<file path="src/rtl/uart_tx_ctrl.sv">
// UART transmit controller: accepts a word over a ready/valid handshake and serialises it
// as start, LSB-first data, optional parity and one or two stop bits, one bit per CLK.
module uart_tx_ctrl #(
    parameter int unsigned DATA_WIDTH = 8
) (
    input  logic                  CLK,
    input  logic                  RST,
    input  logic [DATA_WIDTH-1:0] P_DATA,
    input  logic                  Data_valid,
    input  logic                  PAR_EN,
    input  logic                  PAR_TYP,
    input  logic                  STOP2,
    output logic                  ready,
    output logic                  TX_OUT,
    output logic                  busy
);

    localparam int unsigned CntW = $clog2(DATA_WIDTH);
    localparam logic [CntW-1:0] LastBit = CntW'(DATA_WIDTH - 1);

    typedef enum logic [2:0] {
        StIdle   = 3'd0,
        StStart  = 3'd1,
        StData   = 3'd2,
        StParity = 3'd3,
        StStop   = 3'd4
    } state_e;

    state_e                state_q, state_d;
    logic [DATA_WIDTH-1:0] shift_q, shift_d;
    logic [CntW-1:0]       cnt_q, cnt_d;
    logic                  stop_cnt_q, stop_cnt_d;
    logic                  par_en_q, par_en_d;
    logic                  stop2_q, stop2_d;
    logic                  parity_q, parity_d;
    logic                  tx_q, tx_d;
    logic                  busy_q, busy_d;
    logic                  last_stop;
    logic                  accept;

    assign last_stop = !stop2_q || stop_cnt_q;
    assign ready     = (state_q == StIdle) || ((state_q == StStop) && last_stop);
    assign accept    = Data_valid && ready;
    assign TX_OUT    = tx_q;
    assign busy      = busy_q;

    always_comb begin
        state_d    = state_q;
        shift_d    = shift_q;
        cnt_d      = cnt_q;
        stop_cnt_d = stop_cnt_q;
        par_en_d   = par_en_q;
        stop2_d    = stop2_q;
        parity_d   = parity_q;
        tx_d       = 1'b1;

        if (accept) begin
            shift_d  = P_DATA;
            par_en_d = PAR_EN;
            stop2_d  = STOP2;
            parity_d = (^P_DATA) ^ PAR_TYP;
        end

        case (state_q)
            StIdle: begin
                if (accept) state_d = StStart;
            end
            StStart: begin
                state_d = StData;
                cnt_d   = '0;
            end
            StData: begin
                if (cnt_q == LastBit) begin
                    cnt_d      = '0;
                    stop_cnt_d = 1'b0;
                    state_d    = par_en_q ? StParity : StStop;
                end else begin
                    cnt_d   = cnt_q + 1'b1;
                    shift_d = shift_q >> 1;
                end
            end
            StParity: begin
                state_d    = StStop;
                stop_cnt_d = 1'b0;
            end
            StStop: begin
                if (last_stop) begin
                    state_d    = accept ? StStart : StIdle;
                    stop_cnt_d = 1'b0;
                end else begin
                    stop_cnt_d = 1'b1;
                end
            end
            default: state_d = StIdle;
        endcase

        // Line level is registered, so it is derived from the state being entered.
        case (state_d)
            StStart:  tx_d = 1'b0;
            StData:   tx_d = shift_d[0];
            StParity: tx_d = parity_q;
            default:  tx_d = 1'b1;
        endcase
        busy_d = (state_d != StIdle);
    end

    always_ff @(posedge CLK) begin
        if (!RST) begin
            state_q    <= StIdle;
            shift_q    <= '0;
            cnt_q      <= '0;
            stop_cnt_q <= 1'b0;
            par_en_q   <= 1'b0;
            stop2_q    <= 1'b0;
            parity_q   <= 1'b0;
            tx_q       <= 1'b1;
            busy_q     <= 1'b0;
        end else begin
            state_q    <= state_d;
            shift_q    <= shift_d;
            cnt_q      <= cnt_d;
            stop_cnt_q <= stop_cnt_d;
            par_en_q   <= par_en_d;
            stop2_q    <= stop2_d;
            parity_q   <= parity_d;
            tx_q       <= tx_d;
            busy_q     <= busy_d;
        end
    end

endmodule

</file>
<file path="config.mk">
export PLATFORM = ihp-sg13g2
export DESIGN_NAME = uart_tx_ctrl
export DESIGN_NICKNAME = d
export VERILOG_FILES = /design/src/rtl/uart_tx_ctrl.sv
export SDC_FILE = /design/constraint.sdc
export NUM_CORES = 1
export LEC_CHECK = 0
export ABC_CLOCK_PERIOD_IN_PS = 2950
export CAP_MARGIN = 20
export CORE_MARGIN = 17
export CORE_UTILIZATION = 45
export DETAILED_ROUTE_END_ITERATION = 10
export DONT_BUFFER_PORTS = 1
export SYNTH_ARGS = -nofsm -noshare
export SYNTH_HDL_FRONTEND = slang
export SYNTH_SLANG_ARGS = --single-unit
</file>
<file path="constraint.sdc">
create_clock -name CLK -period 2.95 [get_ports CLK]
set_clock_uncertainty 0.1 [all_clocks]
set_input_delay 0.4425 -clock CLK [delete_from_list [all_inputs] [get_ports CLK]]
set_output_delay 0.4425 -clock CLK [all_outputs]
set_load 0.02 [all_outputs]
</file>
==> flow_metrics.env <==
export IMPL_crit_path_max_fanout=8
export IMPL_fin_crit_sh_pct=47.14
export IMPL_syn2layout_area_growth_pct=9.266
export IMPL_yosysWarnings=1
export IMPL_syn_inst=130
export IMPL_totalWireLength_um=3455
export IMPL_ys_seq_area_share_pct=47.20
export IMPL_port_buffers=0
export IMPL_coreArea_sq_um=4318
export IMPL_final_core_util_pct=52.52
export IMPL_antenna_found_initial=0
export IMPL_place_congestion=0.4846
export IMPL_postCtsResizedCells=0
export IMPL_cp_arrival_ns=1.37
export IMPL_cts_setup_buffers=0
export IMPL_fp_dieW_um=101.9
export IMPL_htree_levels=2
export IMPL_max_slew_margin_pct=87.97
export IMPL_pwr_share_seq_pct=72.3
export IMPL_final_area_sq_um=2268
export IMPL_rsz0062_at_grt="no"
export IMPL_netSwitchingFraction_pct=17.99
export IMPL_switchingPower_mw=0.09929
export IMPL_rows=17
export IMPL_fin_tns_setup_ns=0
export IMPL_ys_types=27
export IMPL_yosys_top_cells_area="dfrbpq_1 47%, nor3_1 6.1%, mux2_1 5.2%"
export IMPL_postPlaceCellArea_sq_um=2223
export IMPL_register_area_sq_um=979.8
export IMPL_synth_main_ff_cell="dfrbpq_1"
export IMPL_synth_comb_area_leader="simple AND/OR/NAND/NOR gates"
export IMPL_vias_per_cell=5.769
export IMPL_ir_worst_vdd_mv=0.9619
export IMPL_drc=0
export IMPL_maxCapViolations=0
export IMPL_hold_path_class="reg -> reg"
export IMPL_path_clk_slew_ns=0.06
export IMPL_drt_pass1_iterations=4
export IMPL_max_slew_worst_pin_slew_ns=0.3017
export IMPL_die_area_sq_um=10390
export IMPL_critPathLaunchType="register"
export IMPL_numCtsBuffers=5
export IMPL_overflow=0
export IMPL_root_buffer="buf_2"
export IMPL_clock_latency_ns=0.19
export IMPL_cts_tree="built"
export IMPL_synth_compound_area_share_pct=9.874
export IMPL_max_freq_mhz=719.1
export IMPL_grt_pass1_wl_um=5652
export IMPL_wl_per_cell_um=22.15
export IMPL_fp_dieH_um=101.9
export IMPL_hold_violations=0
export IMPL_dp_hpwl_um=2798
export IMPL_muxShareOfSynthArea_pct=5.245
export IMPL_synth_seq_cells=20
export IMPL_ant_nets=0
export IMPL_internal_power_mw=0.4526
export IMPL_fillCellCount=255
export IMPL_final_cell_mix="20 x dfrbpq_1, 20 x tiehi, 14 x nor3_1, 11 x nor2_1"
export IMPL_postSynthAreaPerCell_sq_um=15.97
export IMPL_leakagePower_nw=134.8
export IMPL_ioPinCount=17
export IMPL_instances_no_fill=156
export IMPL_final_nets=172
export IMPL_synthXorXnorAreaFrac_pct=4.895
export IMPL_grt_pass1_vias=945
export IMPL_cts_path_max_buffers=2
export IMPL_grt_use_total_pct=4.982
export IMPL_cts_hold_buf=0
export IMPL_drv_fanout=0
export IMPL_diodes=0
export IMPL_drt_iter0_drc=35
export IMPL_setup_viol=0
export IMPL_syn_area_sq_um=2076
export IMPL_synth_top_cell_by_area="dfrbpq_1"
export IMPL_grt_max_degree=9
export IMPL_powerDensity_nw_per_um2=243.4
export IMPL_dp_cells=151
export IMPL_crit_required_ns=2.93
export IMPL_layout_drive_gt1_share_pct=4.487
export IMPL_maxSlewViolCount=0
export IMPL_vias=900
export IMPL_multi_input_comb_area_sq_um=1020
export IMPL_yosysTopAreaCellShare_pct=47.20
export IMPL_combPwrFrac_pct=11.8
export IMPL_worstSetupPathType="reg -> reg"
export IMPL_worstSetupEndpointType="register"
export IMPL_outcome="finished clean"
export IMPL_fin_crit_ns=1.391
export IMPL_clkPwrFrac_pct=15.8
export IMPL_yosys_area_share_simple_pct=29.11
export IMPL_cts_sinks=20
export IMPL_well_tap_count=0
export IMPL_initial_core_util_pct=48.07
==> critical path: stages, from the launching register on <==
cell and delay [ns]:
dfrbpq_1 0.26, nor2_2 0.15, and3_1 0.26, buf_1 0.20
mux2_1 0.20, nor2_1 0.07, nor3_1 0.04
==> power by group through the flow <==
stage / combinational, mW / clock [mW] / sequential, mW
CTS: 0.0651 / 0.0916 / 0.399
finish: 0.0652 / 0.0875 / 0.399
floorplan: 0.0544 / 0 / 0.402
global route: 0.0742 / 0.102 / 0.400
global placement: 0.0631 / 0 / 0.405
detailed placement: 0.0650 / 0 / 0.406
==> path summary, 6_finish.rpt <==
path                    from          to  slack [ns]  cells past startpoint
hold / removal       stop2_q     stop2_q        0.21                      2
hold reg to reg      stop2_q     stop2_q        0.21                      2
setup / recovery  state_q[1]  shift_q[3]        1.56                      6
setup reg to reg  state_q[1]  shift_q[3]        1.56                      6
==> through the flow <==
stage | total power [mW] | hold WS (ns) | worst slack [ns]
floorplan | 0.4569 | 0.1778 | 1.758
global placement | 0.4679 | 0.1953 | 1.597
detailed placement | 0.4705 | 0.1953 | 1.561
CTS | 0.5561 | 0.2091 | 1.571
global route | 0.5760 | 0.2261 | 1.460
finish | 0.5520 | 0.2064 | 1.559
==> flip-flops by register name, summed over array words and instances (netlist names) <==
signal and flops:
TX_OUT 1, busy 1, cnt_q 3, par_en_q 1, parity_q 1, shift_q 8
state_q 3, stop2_q 1, stop_cnt_q 1
==> routing by layer <==
| metal | vias to the layer above | global-route usage (%) | wire (um) |
|---|---|---|---|
| Metal1 | 497 | - | - |
| Metal3 | 6 | 7.811 | 1528 |
| Metal5 | - | 0 | 0 |
| Metal2 | 397 | 12.80 | 1867 |
| Metal4 | 0 | 0 | 58 |
==> cell families after synthesis <==
group / after synthesis
xor gates and xnor gates: 7
buffers and inverters: 10
other: 1
and+or+nand+nor: 65
muxes: 6
AOI/OAI and AO/OA: 21
DFF: 20
==> layout make-up <==
class | count | share of cell area [%]
inverter | 5 | 1.200
sequential | 20 | 43.20
timing repair buffer | 7 | 2.240
multi-input combinational | 99 | 44.96
clock buffer | 5 | 2.000
tie | 20 | 6.400
==> cell usage after synthesis, drive strengths merged, types with 5 or more instances <==
master / n
o21ai: 7
a21oi: 10
buf: 5
mux2: 6
inv: 5
nor2: 12
nand2: 7
nor3: 14
xnor2: 6
nand3: 5
nor2b: 10
dfrbpq: 20
Power figures use the tool's default switching activity.
